The PDK used here is IHP SG13G2 with a modified .lib file: the timing, capacitance and power values were changed, while the .lef, .gds and wire RC files are unchanged. All results below are for the modified .lib, and differ from what the original PDK gives.

==> src/rtl/pb_conditioner.sv <==
// Pushbutton front end: per-button 2-flop sync, debounce FSM, press strobe,
// debounced level and fixed-rate auto-repeat while held.

module pb_lane #(
    parameter int CNT_W         = 25,
    parameter int DB_CYCLES     = 250000,
    parameter int REPEAT_EN     = 1,
    parameter int REPEAT_DELAY  = 25000000,
    parameter int REPEAT_PERIOD = 5000000
) (
    input  logic i_clk,
    input  logic i_rst_n,
    input  logic i_pb_n,
    output logic o_pulse,
    output logic o_level
);
    localparam logic [CNT_W-1:0] DB_LAST  = CNT_W'(DB_CYCLES - 1);
    localparam logic [CNT_W-1:0] RD_LAST  = CNT_W'(REPEAT_DELAY - 1);
    localparam logic [CNT_W-1:0] RP_LAST  = CNT_W'(REPEAT_PERIOD - 1);
    localparam logic [CNT_W-1:0] CNT_SAT  = '1;
    localparam logic [CNT_W-1:0] CNT_ONE  = CNT_W'(1);

    typedef enum logic [2:0] {
        IDLE     = 3'd0,
        PRESS_DB = 3'd1,
        HELD     = 3'd2,
        REPEAT   = 3'd3,
        REL_DB   = 3'd4
    } state_t;

    logic             r_s1;
    logic             r_s2;
    state_t           r_state;
    logic [CNT_W-1:0] r_cnt;
    logic             r_pulse;
    logic             r_level;

    // Synchronizer resets to the released level so reset exit never looks like a press.
    always_ff @(posedge i_clk or negedge i_rst_n) begin
        if (!i_rst_n) begin
            r_s1 <= 1'b1;
            r_s2 <= 1'b1;
        end else begin
            r_s1 <= i_pb_n;
            r_s2 <= r_s1;
        end
    end

    always_ff @(posedge i_clk or negedge i_rst_n) begin
        if (!i_rst_n) begin
            r_state <= IDLE;
            r_cnt   <= '0;
            r_pulse <= 1'b0;
            r_level <= 1'b0;
        end else begin
            r_pulse <= 1'b0;
            case (r_state)
                IDLE: begin
                    if (!r_s2) begin
                        r_state <= PRESS_DB;
                        r_cnt   <= '0;
                    end
                end
                PRESS_DB: begin
                    if (r_s2) begin
                        r_state <= IDLE;
                        r_cnt   <= '0;
                    end else if (r_cnt == DB_LAST) begin
                        r_state <= HELD;
                        r_cnt   <= '0;
                        r_pulse <= 1'b1;
                        r_level <= 1'b1;
                    end else begin
                        r_cnt <= r_cnt + CNT_ONE;
                    end
                end
                HELD: begin
                    if (r_s2) begin
                        r_state <= REL_DB;
                        r_cnt   <= '0;
                    end else if ((REPEAT_EN != 0) && (r_cnt == RD_LAST)) begin
                        r_state <= REPEAT;
                        r_cnt   <= '0;
                        r_pulse <= 1'b1;
                    end else if (r_cnt != CNT_SAT) begin
                        // Without auto-repeat the hold time just parks at full scale.
                        r_cnt <= r_cnt + CNT_ONE;
                    end
                end
                REPEAT: begin
                    if (r_s2) begin
                        r_state <= REL_DB;
                        r_cnt   <= '0;
                    end else if (r_cnt == RP_LAST) begin
                        r_cnt   <= '0;
                        r_pulse <= 1'b1;
                    end else begin
                        r_cnt <= r_cnt + CNT_ONE;
                    end
                end
                REL_DB: begin
                    if (!r_s2) begin
                        // Release bounce: back to held, repeat delay starts over.
                        r_state <= HELD;
                        r_cnt   <= '0;
                    end else if (r_cnt == DB_LAST) begin
                        r_state <= IDLE;
                        r_cnt   <= '0;
                        r_level <= 1'b0;
                    end else begin
                        r_cnt <= r_cnt + CNT_ONE;
                    end
                end
                default: begin
                    r_state <= IDLE;
                    r_cnt   <= '0;
                    r_level <= 1'b0;
                end
            endcase
        end
    end

    assign o_pulse = r_pulse;
    assign o_level = r_level;
endmodule

module pb_conditioner #(
    parameter int NUM_PB        = 4,
    parameter int CNT_W         = 25,
    parameter int DB_CYCLES     = 250000,
    parameter int REPEAT_EN     = 1,
    parameter int REPEAT_DELAY  = 25000000,
    parameter int REPEAT_PERIOD = 5000000
) (
    input  logic              CLK_50,
    input  logic              reset,
    input  logic [NUM_PB-1:0] pb_n,
    output logic [NUM_PB-1:0] pb_pulse,
    output logic [NUM_PB-1:0] pb_level
);
    localparam int MAX_AB  = (DB_CYCLES > REPEAT_DELAY) ? DB_CYCLES : REPEAT_DELAY;
    localparam int MAX_CNT = (MAX_AB > REPEAT_PERIOD) ? MAX_AB : REPEAT_PERIOD;
    localparam longint unsigned CNT_CAP = (64'd1 << CNT_W) - 64'd1;

    generate
        if (64'(MAX_CNT) > CNT_CAP) begin : g_cnt_w_chk
            $error("pb_conditioner: CNT_W too narrow for debounce/repeat counts");
        end
        if ((DB_CYCLES < 2) || (REPEAT_DELAY < 1) || (REPEAT_PERIOD < 1)) begin : g_param_chk
            $error("pb_conditioner: timing parameters out of range");
        end
    endgenerate

    pb_lane #(
        .CNT_W         (CNT_W),
        .DB_CYCLES     (DB_CYCLES),
        .REPEAT_EN     (REPEAT_EN),
        .REPEAT_DELAY  (REPEAT_DELAY),
        .REPEAT_PERIOD (REPEAT_PERIOD)
    ) u_lane [NUM_PB-1:0] (
        .i_clk   (CLK_50),
        .i_rst_n (reset),
        .i_pb_n  (pb_n),
        .o_pulse (pb_pulse),
        .o_level (pb_level)
    );
endmodule

==> config.mk <==
export PLATFORM = ihp-sg13g2
export DESIGN_NAME = pb_conditioner
export DESIGN_NICKNAME = d
export VERILOG_FILES = /design/src/rtl/pb_conditioner.sv
export SDC_FILE = /design/constraint.sdc
export NUM_CORES = 1
export LEC_CHECK = 0
export BUFFER_PORTS_ARGS = -buffer_cell sg13g2_buf_4
export CAP_MARGIN = 25
export CORE_MARGIN = 17
export CORE_UTILIZATION = 60
export CTS_BUF_LIST = sg13g2_buf_2 sg13g2_buf_4 sg13g2_buf_8
export CTS_CLUSTER_SIZE = 8
export DETAILED_ROUTE_END_ITERATION = 12
export LIB_FILES = /design/modified/sg13g2_stdcell_typ_1p20V_25C.lib
export PLACE_DENSITY = 0.76
export REMOVE_ABC_BUFFERS = 1
export SLEW_MARGIN = 25
export SYNTH_ARGS = -nofsm -noshare
export SYNTH_HDL_FRONTEND = slang
export SYNTH_SLANG_ARGS = --single-unit
==> constraint.sdc <==
create_clock -name CLK_50 -period 4.3 [get_ports CLK_50]
set_input_delay 0.43 -clock CLK_50 [delete_from_list [all_inputs] [get_ports CLK_50]]
set_output_delay 0.43 -clock CLK_50 [all_outputs]
set_load 0.01 [all_outputs]
==> ihp-sg13g2_excerpts/config.mk <==
# From ihp-sg13g2/config.mk (excerpt)
# A value set with ?= is a default, which the design's own settings replace.
export DONT_USE_CELLS += \
sg13g2_lgcp_1 \
sg13g2_sighold \
sg13g2_slgcp_1 \
sg13g2_dfrbp_2
export CORE_MARGIN ?= 17.5
export PLACE_DENSITY ?= 0.65
export MIN_ROUTING_LAYER    ?= Metal2
export MAX_ROUTING_LAYER    ?= Metal5
==> ihp-sg13g2_excerpts/tech.lef <==
# From ihp-sg13g2/lef/sg13g2_tech.lef (excerpt)
LAYER Metal2
  TYPE ROUTING ;
  DIRECTION VERTICAL ;
  PITCH 0.48 ;
  WIDTH 0.20 ;
END Metal2
LAYER Metal3
  TYPE ROUTING ;
  DIRECTION HORIZONTAL ;
  PITCH 0.42 ;
  WIDTH 0.20 ;
END Metal3
LAYER Metal4
  TYPE ROUTING ;
  DIRECTION VERTICAL ;
  PITCH 0.48 ;
  WIDTH 0.20 ;
END Metal4
LAYER Metal5
  TYPE ROUTING ;
  DIRECTION HORIZONTAL ;
  PITCH 0.42 ;
  WIDTH 0.20 ;
END Metal5
# From ihp-sg13g2/lef/sg13g2_stdcell.lef (excerpt)
SITE CoreSite
  CLASS CORE ;
  SIZE 0.48 BY 3.78 ;
END CoreSite
==> ihp-sg13g2_excerpts/setRC.tcl <==
# From ihp-sg13g2/setRC.tcl (excerpt)
# kohm/um and pF/um, for estimates until the routed wires are extracted.
set_layer_rc -layer Metal2 -resistance 2.53519E-03 -capacitance 1.69121E-04
set_layer_rc -layer Metal3 -resistance 1.54329E-03 -capacitance 1.82832E-04
set_layer_rc -layer Metal4 -resistance 6.31424E-04 -capacitance 1.66454E-04
set_layer_rc -layer Metal5 -resistance 6.84051E-04 -capacitance 8.57431E-05
set_wire_rc -signal -resistance 2.07259E-03 -capacitance 1.73072E-04
set_wire_rc -clock -resistance 2.48603E-03 -capacitance 1.44812E-04
==> ihp-sg13g2_excerpts/modified/cells.lib <==
/* Modified .lib (not the original IHP SG13G2 values) */
/* Excerpt of the modified library that the flow read. It holds, for a selection of cell families,
   the type with the most total area after synthesis of the first run. It also covers part of the
   worst setup path after synthesis of the first run. Delay tables are given for some arcs of that
   path, cut to the rows and columns near its slews and loads. Where several tables fit an arc's
   edges, the slowest sets its delay; tables that set no delay on this path are left out. Further
   tables are examples, with their first few index points only. Other cells, attributes and tables
   are omitted. */
/* /design/modified/sg13g2_stdcell_typ_1p20V_25C.lib (modified) */
library (sg13g2_stdcell_typ_1p20V_25C) {
  delay_model : table_lookup;
  capacitive_load_unit (1,pf);
  leakage_power_unit : "1pW";
  time_unit : "1ns";
  voltage_unit : "1V";
  nom_voltage : 1.2;
  power_lut_template (POWER_7x7ds1) {
    variable_1 : input_transition_time;
    variable_2 : total_output_net_capacitance;
  }
  lu_table_template (TIMING_DELAY_7x7ds1) {
    variable_1 : input_net_transition;
    variable_2 : total_output_net_capacitance;
  }
  power_lut_template (passive_POWER_7x1ds1) {
    variable_1 : input_transition_time;
  }
  cell (sg13g2_a21o_1) {
    area : 12.7008;
    pin (X) {
      direction : "output";
      function : "((A1*A2)+B1)";
      timing () {
        related_pin : "A2";
        timing_sense : positive_unate;
        timing_type : combinational;
        when : "!B1";
        cell_fall (TIMING_DELAY_7x7ds1) {
          index_1 ("0.0186, 0.0966, 0.174");
          index_2 ("0.001, 0.0234");
          values ( \
            "0.109603, 0.179886", \
            "0.143666, 0.214667", \
            "0.167373, 0.239873" \
          );
        }
      }
    }
    pin (A1) {
      direction : "input";
      capacitance : 0.00239147;
      rise_capacitance : 0.00238478;
      fall_capacitance : 0.00239817;
    }
    pin (A2) {
      direction : "input";
      capacitance : 0.00247046;
      rise_capacitance : 0.00250922;
      fall_capacitance : 0.00243169;
    }
    pin (B1) {
      direction : "input";
      capacitance : 0.00231583;
      rise_capacitance : 0.00237244;
      fall_capacitance : 0.00225923;
    }
  }
  cell (sg13g2_a21oi_1) {
    area : 9.072;
    cell_leakage_power : 97.3055;
    pin (Y) {
      direction : "output";
      function : "!((A1*A2)+B1)";
    }
    pin (A1) {
      direction : "input";
      capacitance : 0.00265225;
      rise_capacitance : 0.00262761;
      fall_capacitance : 0.00267689;
    }
    pin (A2) {
      direction : "input";
      capacitance : 0.00268355;
      rise_capacitance : 0.00272432;
      fall_capacitance : 0.00264278;
    }
    pin (B1) {
      direction : "input";
      capacitance : 0.0025329;
      rise_capacitance : 0.00259494;
      fall_capacitance : 0.00247086;
    }
  }
  cell (sg13g2_and2_1) {
    area : 9.072;
    cell_leakage_power : 126.601;
    pin (X) {
      direction : "output";
      function : "(A*B)";
    }
    pin (A) {
      direction : "input";
      capacitance : 0.0020849;
      rise_capacitance : 0.00208638;
      fall_capacitance : 0.00208341;
    }
    pin (B) {
      direction : "input";
      capacitance : 0.00207962;
      rise_capacitance : 0.00212339;
      fall_capacitance : 0.00203585;
    }
  }
  cell (sg13g2_and4_1) {
    area : 14.5152;
    pin (X) {
      direction : "output";
      function : "(A*B*C*D)";
      timing () {
        related_pin : "A";
        timing_sense : positive_unate;
        timing_type : combinational;
        cell_rise (TIMING_DELAY_7x7ds1) {
          index_1 ("0.0186, 0.0966");
          index_2 ("0.001, 0.0234, 0.039");
          values ( \
            "0.117196, 0.202549, 0.249485", \
            "0.148176, 0.234235, 0.281087" \
          );
        }
      }
    }
    pin (A) {
      direction : "input";
      capacitance : 0.00194321;
      rise_capacitance : 0.00193225;
      fall_capacitance : 0.00195417;
    }
    pin (B) {
      direction : "input";
      capacitance : 0.00204655;
      rise_capacitance : 0.00207481;
      fall_capacitance : 0.00201827;
    }
    pin (C) {
      direction : "input";
      capacitance : 0.00204278;
      rise_capacitance : 0.00207868;
      fall_capacitance : 0.00200688;
    }
    pin (D) {
      direction : "input";
      capacitance : 0.0020493;
      rise_capacitance : 0.00209294;
      fall_capacitance : 0.00200565;
    }
  }
  cell (sg13g2_buf_1) {
    area : 7.2576;
    cell_leakage_power : 144.515;
    pin (X) {
      direction : "output";
      function : "A";
    }
    pin (A) {
      direction : "input";
      capacitance : 0.00183335;
      rise_capacitance : 0.00185711;
      fall_capacitance : 0.00180958;
    }
  }
  cell (sg13g2_buf_8) {
    area : 23.5872;
    pin (X) {
      direction : "output";
      function : "A";
      timing () {
        related_pin : "A";
        timing_sense : positive_unate;
        timing_type : combinational;
        cell_rise (TIMING_DELAY_7x7ds1) {
          index_1 ("0.0186, 0.0966, 0.174");
          index_2 ("0.001, 0.1872, 0.312");
          values ( \
            "0.0726315, 0.167324, 0.224351", \
            "0.121782, 0.218004, 0.274837", \
            "0.153759, 0.252533, 0.309244" \
          );
        }
      }
    }
    pin (A) {
      direction : "input";
      capacitance : 0.00693828;
      rise_capacitance : 0.00705417;
      fall_capacitance : 0.0068224;
    }
  }
  cell (sg13g2_dfrbpq_1) {
    area : 48.9888;
    cell_leakage_power : 439.044;
    pin (Q) {
      direction : "output";
      function : "IQ";
      timing () {
        related_pin : "CLK";
        timing_sense : non_unate;
        timing_type : rising_edge;
        cell_rise (TIMING_DELAY_7x7ds1) {
          index_1 ("0.0186, 0.0966");
          index_2 ("0.001, 0.0234");
          values ( \
            "0.201642, 0.285807", \
            "0.250109, 0.335016" \
          );
        }
      }
    }
    pin (CLK) {
      direction : "input";
      capacitance : 0.00276968;
      rise_capacitance : 0.00296935;
      fall_capacitance : 0.00253673;
      internal_power () {
        rise_power (passive_POWER_7x1ds1) {
          index_1 ("0.0186, 0.0966");
          values ( \
            "0.013919, 0.0134322" \
          );
        }
      }
    }
    pin (D) {
      direction : "input";
      capacitance : 0.00141962;
      rise_capacitance : 0.00140953;
      fall_capacitance : 0.00142972;
    }
    pin (RESET_B) {
      direction : "input";
      capacitance : 0.00508666;
      rise_capacitance : 0.00509659;
      fall_capacitance : 0.00507838;
    }
    ff (IQ,IQN) {
      clear : "RESET_B'";
      clocked_on : "CLK";
      next_state : "D";
    }
  }
  cell (sg13g2_inv_1) {
    area : 5.4432;
    cell_leakage_power : 70.5636;
    pin (Y) {
      direction : "output";
      function : "!(A)";
      timing () {
        related_pin : "A";
        timing_sense : negative_unate;
        timing_type : combinational;
        cell_rise (TIMING_DELAY_7x7ds1) {
          index_1 ("0.0186, 0.0966");
          index_2 ("0.001, 0.0234");
          values ( \
            "0.0205647, 0.0848969", \
            "0.0398334, 0.127379" \
          );
        }
      }
    }
    pin (A) {
      direction : "input";
      capacitance : 0.00249468;
      rise_capacitance : 0.0025397;
      fall_capacitance : 0.00244967;
    }
  }
  cell (sg13g2_mux2_1) {
    area : 18.144;
    cell_leakage_power : 246.339;
    pin (X) {
      direction : "output";
      function : "(!S*A0)+(S*A1)";
      timing () {
        related_pin : "A1";
        timing_sense : positive_unate;
        timing_type : combinational;
        cell_fall (TIMING_DELAY_7x7ds1) {
          index_1 ("0.0186, 0.0966, 0.174");
          index_2 ("0.001, 0.0234");
          values ( \
            "0.105723, 0.187227", \
            "0.140256, 0.222836", \
            "0.166442, 0.251339" \
          );
        }
      }
    }
    pin (A0) {
      direction : "input";
      capacitance : 0.00205761;
      rise_capacitance : 0.00208903;
      fall_capacitance : 0.00202618;
    }
    pin (A1) {
      direction : "input";
      capacitance : 0.00213461;
      rise_capacitance : 0.00216591;
      fall_capacitance : 0.00210332;
    }
    pin (S) {
      direction : "input";
      capacitance : 0.00373723;
      rise_capacitance : 0.00377148;
      fall_capacitance : 0.00370298;
    }
  }
  cell (sg13g2_nand2_1) {
    area : 7.2576;
    cell_leakage_power : 60.1217;
    pin (Y) {
      direction : "output";
      function : "!(A*B)";
      internal_power () {
        related_pin : "B";
        rise_power (POWER_7x7ds1) {
          index_1 ("0.0186, 0.0966");
          index_2 ("0.001, 0.0234");
          values ( \
            "0.00218669, 0.00235208", \
            "0.00201568, 0.00219948" \
          );
        }
      }
    }
    pin (A) {
      direction : "input";
      capacitance : 0.00297251;
      rise_capacitance : 0.00301547;
      fall_capacitance : 0.00292955;
    }
    pin (B) {
      direction : "input";
      capacitance : 0.00306746;
      rise_capacitance : 0.00318891;
      fall_capacitance : 0.00294601;
    }
  }
  cell (sg13g2_nand2_2) {
    area : 10.8864;
    pin (Y) {
      direction : "output";
      function : "!(A*B)";
      timing () {
        related_pin : "A";
        timing_sense : negative_unate;
        timing_type : combinational;
        cell_fall (TIMING_DELAY_7x7ds1) {
          index_1 ("0.0966, 0.174, 0.3294");
          index_2 ("0.001, 0.0468");
          values ( \
            "0.0691032, 0.241237", \
            "0.0858523, 0.292297", \
            "0.108396, 0.372632" \
          );
        }
      }
    }
    pin (A) {
      direction : "input";
      capacitance : 0.00575937;
      rise_capacitance : 0.00585475;
      fall_capacitance : 0.005664;
    }
    pin (B) {
      direction : "input";
      capacitance : 0.00588452;
      rise_capacitance : 0.00613088;
      fall_capacitance : 0.00563817;
    }
  }
  cell (sg13g2_nor2_1) {
    area : 7.2576;
    cell_leakage_power : 116.093;
    pin (Y) {
      direction : "output";
      function : "!(A+B)";
      timing () {
        related_pin : "A";
        timing_sense : negative_unate;
        timing_type : combinational;
        cell_rise (TIMING_DELAY_7x7ds1) {
          index_1 ("0.0186, 0.0966, 0.174");
          index_2 ("0.001, 0.0234, 0.039");
          values ( \
            "0.0406895, 0.167729, 0.254815", \
            "0.0636423, 0.197919, 0.285297", \
            "0.076114, 0.22426, 0.312753" \
          );
        }
      }
    }
    pin (A) {
      direction : "input";
      capacitance : 0.00304068;
      rise_capacitance : 0.00301218;
      fall_capacitance : 0.00306918;
    }
    pin (B) {
      direction : "input";
      capacitance : 0.00291906;
      rise_capacitance : 0.00299277;
      fall_capacitance : 0.00284534;
    }
  }
  cell (sg13g2_o21ai_1) {
    area : 9.072;
    cell_leakage_power : 120.308;
    pin (Y) {
      direction : "output";
      function : "!((A1+A2)*B1)";
      timing () {
        related_pin : "A1";
        timing_sense : negative_unate;
        timing_type : combinational;
        cell_rise (TIMING_DELAY_7x7ds1) {
          index_1 ("0.0186, 0.0966, 0.174");
          index_2 ("0.001, 0.0234");
          values ( \
            "0.05481, 0.183374", \
            "0.0781856, 0.209946", \
            "0.0933849, 0.232687" \
          );
        }
      }
      internal_power () {
        related_pin : "B1";
        rise_power (POWER_7x7ds1) {
          index_1 ("0.0186, 0.0966, 0.174");
          index_2 ("0.001, 0.0234, 0.039");
          values ( \
            "0.00113925, 0.00148473, 0.0014796", \
            "0.00103608, 0.00132595, 0.00135217", \
            "0.00113583, 0.00122864, 0.00132037" \
          );
        }
      }
    }
    pin (A1) {
      direction : "input";
      capacitance : 0.0030344;
      rise_capacitance : 0.00311776;
      fall_capacitance : 0.00295103;
    }
    pin (A2) {
      direction : "input";
      capacitance : 0.00300654;
      rise_capacitance : 0.00317479;
      fall_capacitance : 0.00283829;
    }
    pin (B1) {
      direction : "input";
      capacitance : 0.00288867;
      rise_capacitance : 0.00296966;
      fall_capacitance : 0.00280768;
    }
  }
  cell (sg13g2_or3_1) {
    area : 12.7008;
    pin (X) {
      direction : "output";
      function : "(A+B+C)";
      timing () {
        related_pin : "B";
        timing_sense : positive_unate;
        timing_type : combinational;
        cell_fall (TIMING_DELAY_7x7ds1) {
          index_1 ("0.0966, 0.174, 0.3294");
          index_2 ("0.001, 0.0234");
          values ( \
            "0.151584, 0.224581", \
            "0.171854, 0.246386", \
            "0.202872, 0.280631" \
          );
        }
      }
    }
    pin (A) {
      direction : "input";
      capacitance : 0.00194567;
      rise_capacitance : 0.00195361;
      fall_capacitance : 0.00193775;
    }
    pin (B) {
      direction : "input";
      capacitance : 0.00189572;
      rise_capacitance : 0.00192328;
      fall_capacitance : 0.00186816;
    }
    pin (C) {
      direction : "input";
      capacitance : 0.00180231;
      rise_capacitance : 0.00187454;
      fall_capacitance : 0.00173009;
    }
  }
  cell (sg13g2_or4_1) {
    area : 14.5152;
    cell_leakage_power : 100.528;
    pin (X) {
      direction : "output";
      function : "(A+B+C+D)";
    }
    pin (A) {
      direction : "input";
      capacitance : 0.00194089;
      rise_capacitance : 0.00195076;
      fall_capacitance : 0.00193101;
    }
    pin (B) {
      direction : "input";
      capacitance : 0.00187286;
      rise_capacitance : 0.00189919;
      fall_capacitance : 0.00184654;
    }
    pin (C) {
      direction : "input";
      capacitance : 0.00184829;
      rise_capacitance : 0.00188653;
      fall_capacitance : 0.00181007;
    }
    pin (D) {
      direction : "input";
      capacitance : 0.00178672;
      rise_capacitance : 0.00186493;
      fall_capacitance : 0.00170851;
    }
  }
  cell (sg13g2_xor2_1) {
    area : 14.5152;
    cell_leakage_power : 146.005;
    pin (X) {
      direction : "output";
      function : "(A^B)";
      timing () {
        related_pin : "A";
        timing_sense : non_unate;
        timing_type : combinational;
        cell_rise (TIMING_DELAY_7x7ds1) {
          index_1 ("0.0186, 0.0966");
          index_2 ("0.001, 0.0234, 0.039");
          values ( \
            "0.0839785, 0.272654, 0.401877", \
            "0.124896, 0.319987, 0.449631" \
          );
        }
      }
    }
    pin (A) {
      direction : "input";
      capacitance : 0.0053431;
      rise_capacitance : 0.00540669;
      fall_capacitance : 0.0052795;
    }
    pin (B) {
      direction : "input";
      capacitance : 0.00477612;
      rise_capacitance : 0.0048516;
      fall_capacitance : 0.00470064;
    }
  }
}
(results with the modified .lib)
# [The excerpt's cells in the synthesized netlist of the first run]
[synth_cell_usage] lib_cell="dfrbpq_1" n=128 area_um2=6270.6
[synth_cell_usage] lib_cell="o21ai_1" n=157 area_um2=1424.3
[synth_cell_usage] lib_cell="nand2_1" n=99 area_um2=718.5
[synth_cell_usage] lib_cell="a21oi_1" n=73 area_um2=662.3
[synth_cell_usage] lib_cell="buf_1" n=88 area_um2=638.7
[synth_cell_usage] lib_cell="nor2_1" n=70 area_um2=508.0
[synth_cell_usage] lib_cell="and2_1" n=47 area_um2=426.4
[synth_cell_usage] lib_cell="a21o_1" n=27 area_um2=342.9
[synth_cell_usage] lib_cell="and4_1" n=18 area_um2=261.3
[synth_cell_usage] lib_cell="inv_1" n=48 area_um2=261.3
[synth_cell_usage] lib_cell="buf_8" n=10 area_um2=235.9
[synth_cell_usage] lib_cell="or4_1" n=10 area_um2=145.2
[synth_cell_usage] lib_cell="mux2_1" n=5 area_um2=90.7
[synth_cell_usage] lib_cell="xor2_1" n=6 area_um2=87.1
[synth_cell_usage] lib_cell="or3_1" n=5 area_um2=63.5
[synth_cell_usage] lib_cell="nand2_2" n=3 area_um2=32.7
[synth_cell_usage] lib_cell="other types (18)" n=334 area_um2=3528.8
[synth_cell_usage] lib_cell="all cells" n=1128 area_um2=15698.0

# [Cell delays on the worst setup path before layout of the first run]
# OpenSTA, ideal clock, no wires.
[synth_path_start] path_kind="reg2reg" launch_clock_arrival_ns=0.0000
[synth_arcs] lib_cell="dfrbpq_1" pins="CLK->Q" edges="rise->rise" in_slew_ns=0.0000 load_pF=0.0140 cell_delay_ns=0.2390 out_arrival_ns=0.2390
[synth_arcs] lib_cell="buf_16" pins="A->X" edges="rise->rise" in_slew_ns=0.0867 load_pF=0.0196 cell_delay_ns=0.1203 out_arrival_ns=0.3593
[synth_arcs] lib_cell="and4_1" pins="A->X" edges="rise->rise" in_slew_ns=0.0288 load_pF=0.0070 cell_delay_ns=0.1443 out_arrival_ns=0.5036
[synth_arcs] lib_cell="buf_8" pins="A->X" edges="rise->rise" in_slew_ns=0.0560 load_pF=0.0258 cell_delay_ns=0.1089 out_arrival_ns=0.6125
[synth_arcs] lib_cell="nand4_1" pins="B->Y" edges="rise->fall" in_slew_ns=0.0364 load_pF=0.0152 cell_delay_ns=0.2704 out_arrival_ns=0.8830
[synth_arcs] lib_cell="or3_1" pins="B->X" edges="fall->fall" in_slew_ns=0.2877 load_pF=0.0056 cell_delay_ns=0.2104 out_arrival_ns=1.0934
[synth_arcs] lib_cell="nand3b_1" pins="B->Y" edges="fall->rise" in_slew_ns=0.0455 load_pF=0.0132 cell_delay_ns=0.1087 out_arrival_ns=1.2021
[synth_arcs] lib_cell="nand2_2" pins="A->Y" edges="rise->fall" in_slew_ns=0.1067 load_pF=0.0166 cell_delay_ns=0.1314 out_arrival_ns=1.3335
[synth_arcs] lib_cell="a21o_1" pins="A2->X" edges="fall->fall" in_slew_ns=0.1051 load_pF=0.0021 cell_delay_ns=0.1498 out_arrival_ns=1.4832
[synth_arcs] lib_cell="mux2_1" pins="A1->X" edges="fall->fall" in_slew_ns=0.0281 load_pF=0.0014 cell_delay_ns=0.1115 out_arrival_ns=1.5947
[synth_path_end] arrival_ns=1.5947 t_required_ns=4.1415 path_slack_ns=2.5468

(results with the modified .lib)
==> results of run 1 <==
==> synth_stat cells (4+ instances only) <==
cell / n / area share [%]
o21ai_1: 157 / 9.1
nand4_1: 40 / 2.8
buf_4: 18 / 1.7
xor2_1: 6 / 0.55
nor2_1: 70 / 3.2
buf_1: 88 / 4.1
or4_1: 10 / 0.92
and3_1: 17 / 1.4
or3_1: 5 / 0.40
and2_1: 47 / 2.7
a221oi_1: 4 / 0.37
nand3b_1: 11 / 0.89
or2_1: 9 / 0.52
nand2_1: 99 / 4.6
nor2b_1: 33 / 1.9
buf_2: 45 / 2.6
mux2_1: 5 / 0.58
nor4_1: 22 / 1.5
inv_1: 48 / 1.7
a21o_1: 27 / 2.2
nor3_1: 27 / 1.6
buf_8: 10 / 1.5
a21oi_1: 73 / 4.2
a22oi_1: 6 / 0.41
and4_1: 18 / 1.7
nand2b_1: 39 / 2.3
dfrbpq_1: 128 / 40
nor4_2: 5 / 0.69
nand3_1: 48 / 2.8
==> per-stage QoR <==
step | hold WS (ns) | power (mW) | cell area [um2] | cells
2_1_floorplan | 0.239 | 2.24 | 14100 | 966
3_3_place_gp | 0.240 | 2.30 | 14700 | 1030
3_5_place_dp | 0.242 | 2.31 | 14700 | 1030
4_1_cts | 0.164 | 3.26 | 15800 | 1079
5_1_grt | 0.145 | 3.35 | 15800 | 1079
6_report | 0.188 | 3.25 | 15800 | 1079
==> cells by family after synthesis <==
kind of cell	Yosys count	share of synthesized area, %
xor gates and xnor gates	9	0.832
DFF	128	39.9
muxes	5	0.578
buffers and inverters	210	11.8
and+or+nand+nor	506	30.3
AOI/OAI and AO/OA	270	16.5
==> layout by cell type (no fill, tap or decap), types with 40 or more instances in the layout <==
cell type  instances
inv_1             48
dfrbpq_1         128
nand3_1           48
nor2_1            70
nand4_1           40
nand2_1           99
and2_1            47
o21ai_1          157
a21oi_1           73
buf_8             49
buf_1             51
==> cell type report <==
type	count	area (um2)
clock buffer	49	1160
fill	1367	9780
sequential	128	6270
inverter	48	261
timing repair buffer	64	559
multi-input combinational	790	7580
==> worst max-delay path, cell delays in order, from the launching register on <==
cell and delay [ns]:
dfrbpq_1 0.32, nand4_1 0.36, nor4_1 0.30, nand2_1 0.20, o21ai_1 0.15, buf_1 0.27
buf_1 0.28, a21o_1 0.13, a21o_1 0.11
==> state kept, by name (all words and copies together), names as in the netlist <==
name and flops:
u_lane.o_level 4, u_lane.o_pulse 4, u_lane.r_cnt 100, u_lane.r_s1 4, u_lane.r_s2 4, u_lane.r_state 12
==> how the worst max path moves through the flow <==
stage                             startpoint             endpoint  slack [ns]  cells after the start
after CTS                 u_lane[3].r_cnt[0]   u_lane[3].r_cnt[7]        2.06                      8
final                     u_lane[3].r_cnt[0]   u_lane[3].r_cnt[7]        2.04                      8
after floorplan           u_lane[0].r_cnt[0]   u_lane[0].r_cnt[6]        2.41                      6
after detailed placement  u_lane[3].r_cnt[0]   u_lane[3].r_cnt[7]        2.07                      8
after global routing      u_lane[3].r_cnt[0]   u_lane[3].r_cnt[7]        1.78                      8
after global placement    u_lane[0].r_cnt[0]  u_lane[0].r_cnt[17]        2.13                      7
==> report_power, final <==
group | total (mW) | internal, mW | switching (mW)
Clock | 0.963 | 0.589 | 0.373
Sequential | 2.11 | 2.08 | 0.0293
Combinational | 0.180 | 0.0612 | 0.118
==> per-layer routing <==
layer / vias to the layer above / track usage (%) / part of all wire [%]
Metal2: 3399 / 21.8 / 51
Metal4: 0 / 0.0924 / 3.4
Metal5: - / 0 / 0
Metal1: 3825 / - / -
Metal3: 180 / 14.4 / 45
==> results by stage, run 1 <==
Status:
- The run finished, with violations left.
- The checks that failed: fanout limit.

Min path:
- The end of the worst hold path is u_lane[0].r_s1.
- The number of cells traversed by the worst hold path is 2.
- In this run the most critical hold path is launched from pb_n[0].
- The class of the worst hold path is primary input to flip-flop.

STA:
- Setup repair after global routing left no endpoint under its margin.
- Setup slack closes at 2.04 ns.
- The count of endpoints failing setup in the final report is 0.
- The final worst clock skew is 0.00855 ns.
- The number of max-slew violations in the final report is 0.
- The count of final hold-check violations came to 0.
- Subtracting the final worst setup slack from the clock period gives 2.26 ns.
- Of the available clock period, the critical path in the final layout requires 52.6%.
- The top achievable clock speed is 0.442 GHz.
- For the pin with the worst max-slew slack, the measured transition is approximately 0.4 ns.
- The setup TNS is 0 ns.
- The max-fanout violation count came to 1.
- The max-slew headroom at the worst pin is between 80% and 90%.

Global routing:
- The largest net degree at the start of global routing is 17.
- The wire length of the first global-routing pass is approximately 42,000 um.
- The via count of the first global-routing pass is between 7,000 and 8,000.
- The initial antenna violation count is 0.
- The total overflow left after global routing is 0.
- The overall routing resource usage is 8.85%.

Synth:
- After technology mapping, the gate count stands at 1,128.
- The number of different library cells used by synthesis comes to 34.
- For this run, the number of Yosys warnings is 1.
- The dominant synthesized flop cell is dfrbpq_1.
- The netlist area before placement is 15,700 um2.
- Averaged over all synthesized cells, the footprint is 13.9 um2.
- The number of synthesized register bits is 128.
- The share of synthesized area occupied by flip-flops and latches is between 30% and 40%.

Floorplanning:
- The floorplan step set the die height to 196 um.
- The number of tapcells is 0.
- The initial cell density of the core is 61.3%.
- The die covers around 38,000 um2.
- From left edge to right edge, the die measures 196 um.
- The boundary pin count is 14.
- The floorplan has 42 rows.
- In this run the standard cell core region covers 25,600 um2.

Power and ir drop:
- IR analysis of the VDD net gives a maximum drop of 7.68 mV.
- The power per unit of standard cell area is approximately 210 nW/um2.
- The static power due to leakage is 619 nW.

Drt:
- The routed wire length on Metal3 is 11,500 um.
- After detailed routing, the number of vias per cell comes to 6.86.
- After detailed routing, the average wire length per cell comes to 23.4 um.
- The detailed-routing iteration count for the pre-antenna-repair pass is 7.
- The overall via count from detail_route is 7,404.
- The post-route antenna net violation count is 0.
- The detailed router put a total of about 13,000 um of wire on Metal2.
- The final wirelength is roughly 25,000 um.
- The DRC violation count after routing is 0.
- In the detailed route, the total length drawn on Metal4 is 847 um.
- The detailed router finished its first iteration with 450 violations.

Critical path:
- STA classifies the critical path endpoint as a flip-flop.
- The endpoint of the worst-slack reg-to-reg timing path is u_lane[3].r_cnt[7].
- The number of cells on the worst reg-to-reg path is 8.
- For flop-to-flop paths, the worst setup slack is 2.04 ns.
- The worst endpoint data arrival time is 2.49 ns.
- Along the worst path, the maximum fanout reaches 8.
- In this run the critical register-to-register path is launched from u_lane[3].r_cnt[0].
- The worst path required time is 4.53 ns.
- The category of the worst setup path launch point is a flip-flop.
- The type of the worst setup path is flip-flop to flip-flop.

Final layout:
- The final cell utilization of the core is 61.8%.
- The count of nets after finishing is 1,087.
- The share of cells above drive strength 1 is 7.04%.
- The number of diodes is 0.
- Compared with the post-synthesis result, the final layout area differs by 0.798%.

Placement:
- OpenSTA, run right after detailed placement, puts the worst setup slack at 2.07 ns.
- Routability-driven placement finished with a final weighted congestion of 0.463.
- The wire-length estimate of the detail-placed layout is 18,500 um.
- During placement, the flow inserted port buffers numbering 13.

CTS:
- The clock tree root buffer cell is buf_8.
- CTS built an H-tree with a depth of 5.
- The post-cts hold buffer count is 0.
- TritonCTS built the clock tree.
- The later pin in the worst-skew pair is clocked with a latency of 0.39 ns.
- The maximum root-to-sink buffer count is 3.
- Once the clock tree was built, the resizer swapped 0 gates to a different size.
- Counting every sink on the clock net gives 128.
- The number of clock buffers added by TritonCTS is 49.
- Clock-pin slew was measured on the worst setup and hold paths at 0.03 ns.
- Post-CTS timing repair inserted 0 buffers for setup.

Run:
- Across the run, the number of max-cap violations was 0.
Note: power is estimated with default switching activity, not from simulation.
==> run 2, diff against run 1 <==
--- a/config.mk
+++ b/config.mk
@@ -5,6 +5,7 @@
 export SDC_FILE = /design/constraint.sdc
 export NUM_CORES = 1
 export LEC_CHECK = 0
+export ABC_AREA = 1
 export BUFFER_PORTS_ARGS = -buffer_cell sg13g2_buf_4
 export CAP_MARGIN = 25
 export CORE_MARGIN = 17
==> constraint.sdc (replaced) <==
create_clock -name CLK_50 -period 2.2 [get_ports CLK_50]
set_input_delay 0.22 -clock CLK_50 [delete_from_list [all_inputs] [get_ports CLK_50]]
set_output_delay 0.22 -clock CLK_50 [all_outputs]
set_load 0.01 [all_outputs]
(results with the modified .lib)
==> results by stage, run 2 <==
Status:
- Run status: finished, violations left (unchanged).
- Violations in the final reports: fanout limit, setup timing (was fanout limit).

STA:
- Setup repair after global routing missed its margin: yes (was no).
- The final critical-path share of the clock period came to 102% (was 52.6%).
- The max-fanout violation count came to 1 (unchanged).
- The final worst clock skew is 0.0123 ns (was 0.00855 ns).
- The count of final hold-check violations is 0 (unchanged).
- The number of max-slew violations in the final report is 0 (unchanged).
- The count of endpoints failing setup in the final report is 19 (was 0).
- The slew at the pin closest to its max-slew limit is 0.492 ns (was 0.410 ns).
- The max-slew headroom at the worst pin came to 80.4% (was 83.6%).
- The top achievable clock speed is 0.445 GHz (was 0.442 GHz).
- The minimum period implied by the final worst setup slack is 2.25 ns (was 2.26 ns).
- The slack of the critical path came to -0.0475 ns (was 2.04 ns).

Power and ir drop:
- The worst supply voltage drop on vdd is 12.4 mV (was 7.68 mV).
- The cell internal power dissipation is 6.05 mW (was 2.73 mW).
- The proportion of power drawn by combinational gates is 17.5% (was 5.5%).
- The fraction of power consumed by sequential logic is 58.9% (was 64.9%).
- The static power due to leakage is 493 nW (was 619 nW).
- The power dissipated by switching net loads was 1.78 mW (was 0.521 mW).
- The switching share of power is 22.7% (was 16.0%).
- The clock network fraction of design power is 23.6% (was 29.6%).
- The power per unit of standard cell area is 478 nW/um2 (was 205 nW/um2).
- The total design power is 7.83 mW (was 3.25 mW).

Drt:
- The detailed-routed wire length on Metal4 came to 1190 um (was 847 um).
- The final wirelength came to 24,100 um (was 25,200 um).
- The overall via count from detail_route is 7,538 (was 7,404).
- The number of DRC markers in iteration 0 is 437 (was 450).
- The Metal2 routed wirelength after detailed routing is 12,400 um (was 12,900 um).
- The ratio of routed vias to standard cells is 6.10 (was 6.86).
- The DRC violation count after routing was 0 (unchanged).
- The routed wire length on Metal3 is 10,600 um (was 11,500 um).
- The post-route antenna net violation count came to 0 (unchanged).
- The detailed-routing iteration count for the pre-antenna-repair pass is 4 (was 7).
- The final routed wire length divided by cell count is 19.5 um (was 23.4 um).

Final layout:
- The flip-flop count of the largest register, all copies and words added is 100 (unchanged).
- The leading cell type in the layout, fill and taps excluded is inv_1 (was o21ai_1).
- The count of nets after finishing is 1,244 (was 1,087).
- The final cell utilization of the core is 70.4% (was 61.8%).
- The number of diodes is 0 (unchanged).
- The sequential cell area is 6290 um2 (was 6270 um2).
- The footprint of the multi-input gates is 6440 um2 (was 7580 um2).
- The fill cell instance count of the final layout came to 1,142 (was 1,367).
- The share of cells above drive strength 1 is 12.6% (was 7.04%).
- Top library cells by usage in the layout, fill and taps aside: inv_1, o21ai_1, nor2_1, dfrbpq_1, buf_1 (was o21ai_1, dfrbpq_1, nand2_1, a21oi_1, nor2_1).
- Top Registers: u_lane.r_cnt (100), u_lane.r_state (12) (unchanged).
- The largest register by flop count is u_lane.r_cnt (unchanged).
- The post-route standard cell area excluding fillers is 16,400 um2 (was 15,800 um2).
- The area growth from synthesis to final layout is 14.0% (was 0.798%).

Synth:
- The average instance area after synthesis is 13.1 um2 (was 13.9 um2).
- The dominant synthesized flop cell is dfrbpq_1 (unchanged).
- The post-synthesis cell type count is 31 (was 34).
- The synthesized-area fraction occupied by ao, oa, aoi and oai cells is 13.8% (was 16.5%).
- The netlist area before placement is 14,400 um2 (was 15,700 um2).
- The main combinational cell family by area after synthesis is simple AND/OR/NAND/NOR gates (unchanged).
- The share of synthesized area occupied by flip-flops and latches was 43.6% (was 39.9%).
- The number of standard cells after synthesis is 1,094 (was 1,128).
- The number of synthesis warnings is 1 (unchanged).
- Commonest cells in the netlist: inv_1, o21ai_1, nor2_1 (was o21ai_1, dfrbpq_1, nand2_1).
- The library cell with the highest instance count after synthesis is inv_1 (was o21ai_1).
- The post-synthesis cell type with the largest combined area is dfrbpq_1 (unchanged).
- The fraction of synthesized cell area taken by the top area cell type came to 43.6% (was 39.9%).
- The share of the synthesized netlist area taken by xor and xnor gates is 0.606% (was 0.832%).
- The number of synthesized register bits is 128 (unchanged).
- Top post-synthesis cells by area: dfrbpq_1, o21ai_1, nor2_1 (was dfrbpq_1, o21ai_1, nand2_1).
- The area fraction in and, or, nand and nor cells after synthesis came to 29.3% (was 30.3%).
- The multiplexer share of the synthesized area was 0.379% (was 0.578%).

Floorplanning:
- The horizontal extent of the die came to 189 um (was 196 um).
- The die boundary height is 189 um (was 196 um).
- The floorplan row count is 40 (was 42).
- The initial cell density of the core is 61.7% (was 61.3%).
- The boundary pin count is 14 (unchanged).
- The die footprint is 35,600 um2 (was 38,300 um2).
- The core area is 23,300 um2 (was 25,600 um2).
- The number of tapcells is 0 (unchanged).

Placement:
- The routability congestion estimate is 0.463 (about the same).
- The total of buffers placed on input and output ports was 13 (unchanged).
- The half-perimeter wire length after placement is 17,300 um (was 18,500 um).
- The worst slack at placement is 0.0272 ns (was 2.07 ns).
- The cell area after placement is 14,400 um2 (was 14,700 um2).

CTS:
- The maximum root-to-sink buffer count is 3 (unchanged).
- The CTS tree was done (unchanged).
- The number of clock sinks came to 128 (unchanged).
- The number of CTS-inserted buffers is 49 (unchanged).
- The clock-pin slew reported for the worst setup and hold paths after clock tree synthesis is 0.03 ns (about the same).
- The clock tree root buffer cell was buf_8 (unchanged).
- The later-pin clock latency in the skew report is 0.38 ns (was 0.39 ns).
- The number of levels in the clock H-tree is 5 (unchanged).

Critical path:
- The category of the worst setup path launch point was a flip-flop (unchanged).
- The worst path required time is 2.41 ns (was 4.53 ns).
- The worst endpoint data arrival time was 2.46 ns (was 2.49 ns).
- The category of the worst setup path capture point is a flip-flop (unchanged).
- The start point of the critical path is u_lane[3].r_cnt[0] (unchanged).
- The reg-to-reg critical path startpoint is u_lane[3].r_cnt[0] (unchanged).
- The type of the worst setup path is flip-flop to flip-flop (unchanged).
- The largest fanout on the critical path is 7 (was 8).

Global routing:
- The overall routing resource usage came to 8.68% (was 8.85%).
- The remaining global-route overflow came to 0 (unchanged).
- The initial antenna violation count is 0 (unchanged).
- The largest net degree at the start of global routing is 17 (unchanged).
- The via count of the first global-routing pass is 7,006 (was 7,166).
- The wire length of the first global-routing pass is 38,300 um (was 42,300 um).

Run:
- The number of maximum-capacitance constraint violations is 0 (unchanged).

Min path:
- The class of the worst hold path was flip-flop to flip-flop (was primary input to flip-flop).
- The beginning of the worst hold path was u_lane[3].r_s1 (was pb_n[0]).
==> run 2: changes by cell type in the layout (fill, tap and decap cells not counted), sizes merged, moves of 21 or more <==
cell / before / now
buf: 113 / 189
nand4: 40 / 15
and2: 47 / 3
nor2b: 33 / 12
a21o: 27 / 2
o21ai: 157 / 192
inv: 48 / 212
a21oi: 76 / 18
nand2b: 39 / 7
nor2: 70 / 183
==> run 2: final timing paths <==
check | slack (ns) | depth (start not counted) | endpoint
max | -0.05 | 13 | u_lane[3].r_cnt[5]
min | 0.25 | 0 | u_lane[3].r_s2
max reg2reg | -0.05 | 13 | u_lane[3].r_cnt[5]
min reg2reg | 0.25 | 0 | u_lane[3].r_s2
max in group asynchronous | 1.34 | 3 | u_lane[1].r_s1
min in group asynchronous | 0.34 | 2 | u_lane[3].r_state[2]
==> run 2: cell families after synthesis <==
group	count (synthesis)
DFF	128
and+or+nand+nor	477
buffers and inverters	263
xor gates and xnor gates	6
AOI/OAI and AO/OA	217
muxes	3
==> run 2: layout make-up <==
class | instances | share of cell area, %
Sequential cell | 128 | 38.3
Inverter | 212 | 7.20
Timing Repair Buffer | 144 | 8.08
Multi-Input combinational cell | 703 | 39.3
Clock buffer | 49 | 7.05
==> run 2: per-stage QoR <==
| stage | hold slack, ns | cells | TNS, ns |
|---|---|---|---|
| after floorplan | 0.239 | 1043 | -0.612 |
| after global placement | 0.240 | 1117 | 0 |
| after detailed placement | 0.240 | 1117 | 0 |
| after CTS | 0.246 | 1170 | 0 |
| after global routing | 0.252 | 1236 | -5.66 |
| final | 0.247 | 1236 | -0.539 |
==> run 2: metal layers <==
metal	share of wire, %	GRT usage, %	vias to the layer above
Metal2	51	21.0	3365
Metal3	44	14.5	257
Metal4	4.9	0	4
Metal5	0.062	0	-
Metal1	-	-	3912
==> run 2: timing repair <==
item | CTS | global route
setup buffers | 0 | 66
hold endpoints to repair | 4 | 0
gates resized for setup | 2 | 53
hold buffers | 4 | 0
setup endpoints to repair | 2 | 95
pin swaps | 0 | 24
==> run 2: worst max-delay path, cell delays in order, from the launching register on <==
cell	delay [ns]
dfrbpq_2	0.27
nand2_2	0.11
nor4_2	0.12
inv_2	0.07
nor4_2	0.17
inv_4	0.06
nor4_2	0.15
nand2_2	0.17
nor4_2	0.21
nand2_2	0.17
nor4_2	0.20
nor2_2	0.14
buf_8	0.15
o21ai_1	0.08
==> run 2: power groups by stage <==
stage	registers [mW]	logic, mW	clock network, mW
4_1_cts	4.60	1.28	1.88
2_1_floorplan	4.60	0.882	0
3_3_place_gp	4.63	1.24	0
3_5_place_dp	4.63	1.26	0
6_report	4.61	1.37	1.85
5_1_grt	4.64	1.57	1.99
==> run 3, diff against run 2 <==
--- a/config.mk
+++ b/config.mk
@@ -8,13 +8,14 @@
 export ABC_AREA = 1
 export BUFFER_PORTS_ARGS = -buffer_cell sg13g2_buf_4
 export CAP_MARGIN = 25
+export CORE_ASPECT_RATIO = 1.25
 export CORE_MARGIN = 17
-export CORE_UTILIZATION = 60
+export CORE_UTILIZATION = 58
 export CTS_BUF_LIST = sg13g2_buf_2 sg13g2_buf_4 sg13g2_buf_8
 export CTS_CLUSTER_SIZE = 8
 export DETAILED_ROUTE_END_ITERATION = 12
 export LIB_FILES = /design/modified/sg13g2_stdcell_typ_1p20V_25C.lib
-export PLACE_DENSITY = 0.76
+export PLACE_DENSITY = 0.77
 export REMOVE_ABC_BUFFERS = 1
 export SLEW_MARGIN = 25
 export SYNTH_ARGS = -nofsm -noshare
==> constraint.sdc (replaced) <==
create_clock -name CLK_50 -period 1.99 [get_ports CLK_50]
set_input_delay 0.199 -clock CLK_50 [delete_from_list [all_inputs] [get_ports CLK_50]]
set_output_delay 0.199 -clock CLK_50 [all_outputs]
set_load 0.01 [all_outputs]
(results with the modified .lib)
==> results by stage, run 3 (synthesis results as in run 2) <==
Global routing:
- The via count of the first global-routing pass is 7,179 (was 7,006).
- The wire length of the first global-routing pass is 41,500 um (was 38,300 um).
- The remaining global-route overflow is 0 (unchanged).
- The overall routing resource usage is 9.22% (was 8.68%).
- The initial antenna violation count was 0 (unchanged).
- The largest net degree at the start of global routing came to 17 (unchanged).

STA:
- The count of endpoints failing setup in the final report is 26 (was 19).
- The count of final hold-check violations is 0 (unchanged).
- The number of max-slew violations in the final report is 0 (unchanged).
- The top achievable clock speed is 0.472 GHz (was 0.445 GHz).
- The slew at the pin closest to its max-slew limit is 0.431 ns (was 0.492 ns).
- Setup repair after global routing missed its margin: yes (unchanged).
- The final critical-path share of the clock period is 106% (was 102%).
- The minimum period implied by the final worst setup slack was 2.12 ns (was 2.25 ns).
- The setup TNS is -2.30 ns (was -0.539 ns).
- The slack of the critical path was -0.127 ns (was -0.0475 ns).
- The max-fanout violation count came to 1 (unchanged).
- The max-slew headroom at the worst pin is 82.8% (was 80.4%).
- The final worst clock skew was 0.00674 ns (was 0.0123 ns).

Placement:
- The half-perimeter wire length after placement is 18,800 um (was 17,300 um).
- The total of buffers placed on input and output ports is 13 (unchanged).
- The routability congestion estimate is 0.460 (was 0.463).

Final layout:
- The leading cell type in the layout, fill and taps excluded is o21ai_1 (was inv_1).
- The largest register by flop count is u_lane.r_cnt (unchanged).
- The count of nets after finishing was 1,280 (was 1,244).
- The number of diodes is 0 (unchanged).
- The area growth from synthesis to final layout is 18.2% (was 14.0%).
- Top Registers: u_lane.r_cnt (100), u_lane.r_state (12) (unchanged).
- The share of cells above drive strength 1 was 16.5% (was 12.6%).
- Top library cells by usage in the layout, fill and taps aside: o21ai_1, inv_1, nor2_1, buf_1, dfrbpq_1 (was inv_1, o21ai_1, nor2_1, dfrbpq_1, buf_1).
- The final cell utilization of the core is 69.7% (was 70.4%).
- The flip-flop count of the largest register, all copies and words added is 100 (unchanged).

Critical path:
- The category of the worst setup path launch point is a flip-flop (unchanged).
- The register-to-register setup slack is -0.13 ns (was -0.05 ns).
- The cell class contributing the biggest share of worst-path delay was simple AND/OR/NAND/NOR gates (unchanged).
- The largest fanout on the critical path is 5 (was 7).
- The worst path required time is 2.21 ns (was 2.41 ns).
- The buffers plus inverters on the worst setup path came to 4 (was 3).
- The worst endpoint data arrival time is 2.34 ns (was 2.46 ns).
- The highest-delay cell along the critical path was dfrbpq_1 (was dfrbpq_2).
- The category of the worst setup path capture point was a flip-flop (unchanged).
- Chain of cells forming the critical path: nand2_2, nor4_2, nand2_2, buf_2, nor2_2, nand4_1, buf_2, nand2_2, buf_2, nor4_2, nor2_2, buf_8, nor2_1, nor2_1 (was nand2_2, nor4_2, inv_2, nor4_2, inv_4, nor4_2, nand2_2, nor4_2, nand2_2, nor4_2, nor2_2, buf_8, o21ai_1).
- The type of the worst setup path is flip-flop to flip-flop (unchanged).
- The longest individual stage delay on the worst path is 0.25 ns (was 0.27 ns).

Floorplanning:
- The core area is 24,400 um2 (was 23,300 um2).
- The floorplan row count was 46 (was 40).
- The die boundary height was 210 um (was 189 um).
- The number of tapcells is 0 (unchanged).
- The initial cell density of the core is 59.0% (was 61.7%).
- The horizontal extent of the die is 175 um (was 189 um).
- The die footprint is 36,700 um2 (was 35,600 um2).
- The boundary pin count was 14 (unchanged).

Power and ir drop:
- The worst supply voltage drop on vdd came to 7.01 mV (was 12.4 mV).
- The static power due to leakage is 534 nW (was 493 nW).
- The power per unit of standard cell area is 522 nW/um2 (was 478 nW/um2).

Run:
- The number of maximum-capacitance constraint violations is 0 (unchanged).

CTS:
- The CTS tree is done (unchanged).
- The number of CTS-inserted buffers was 49 (unchanged).
- The clock tree root buffer cell is buf_8 (unchanged).
- The number of clock sinks is 128 (unchanged).
- The clock-pin slew reported for the worst setup and hold paths after clock tree synthesis came to 0.03 ns (about the same).
- The number of levels in the clock H-tree is 5 (unchanged).
- The maximum root-to-sink buffer count was 3 (unchanged).
- The later-pin clock latency in the skew report is 0.38 ns (about the same).

Drt:
- The final routed wire length divided by cell count is 20.9 um (was 19.5 um).
- The post-route antenna net violation count is 0 (unchanged).
- The ratio of routed vias to standard cells is 6.16 (was 6.10).
- The final wirelength is 26,600 um (was 24,100 um).
- The DRC violation count after routing came to 0 (unchanged).
- The overall via count from detail_route is 7,831 (was 7,538).
- The detailed-routing iteration count for the pre-antenna-repair pass is 5 (was 4).
- The number of DRC markers in iteration 0 came to 513 (was 437).

Status:
- Violations in the final reports: fanout limit, setup timing (unchanged).
- Run status: finished, violations left (unchanged).

Min path:
- The class of the worst hold path is flip-flop to flip-flop (unchanged).
==> run 3: cell count changes in the layout (fill, tap and decap cells not counted), sizes merged <==
cell,previous run,this run
buf,189,225
==> run 3: what timing repair did <==
item / 4_1_cts / 5_1_grt
hold buffers: 4 / 0
setup endpoints to repair: 19 / 111
gates resized for setup: 4 / 102
pin swaps: 1 / 24
setup buffers: 1 / 51
hold endpoints to repair: 4 / 0
==> run 3: power by group <==
group	internal (mW)	switching, mW	total [mW]
logic	0.586	1.15	1.73
clock network	1.27	0.783	2.06
registers	4.92	0.165	5.09
total	6.78	2.09	8.87
==> run 3: metal layers <==
metal   global-route usage, %  wire length (um)  up-vias  share of wire, %
Metal1                      -                 -     4006                 -
Metal2                   25.1             14600     3494                55
Metal3                   13.1             10200      326                38
Metal4                  0.147              1810        5               6.8
Metal5                      0                24        -             0.090
==> run 3: worst paths after layout <==
kind | startpoint | to | depth (start not counted)
hold reg to reg | u_lane[1].r_s1 | u_lane[1].r_s2 | 0
max in group asynchronous | reset | u_lane[2].o_level | 3
hold / removal | u_lane[1].r_s1 | u_lane[1].r_s2 | 0
min in group asynchronous | reset | u_lane[0].r_cnt[15] | 2
setup reg to reg | u_lane[2].r_cnt[1] | u_lane[2].r_cnt[22] | 14
setup / recovery | u_lane[2].r_cnt[1] | u_lane[2].r_cnt[22] | 14
==> run 3: metrics by stage <==
stage	total power [mW]	instance area [um2]	worst slack [ns]	instances	hold slack, ns
2_1_floorplan	6.06	13800	-0.254	1043	0.239
3_3_place_gp	6.56	14800	0.0992	1168	0.243
3_5_place_dp	6.60	14800	-0.00859	1168	0.245
4_1_cts	8.66	16100	0.00480	1222	0.254
5_1_grt	9.26	17000	-0.250	1272	0.262
6_report	8.87	17000	-0.127	1272	0.253
==> run 3: cell type report <==
cell class / instances / area [um2]
Sequential cell: 128 / 6280
Clock buffer: 49 / 1160
Inverter: 212 / 1200
Timing Repair Buffer: 180 / 1750
Multi-Input combinational cell: 703 / 6600
Fill cell: 1191 / 7390
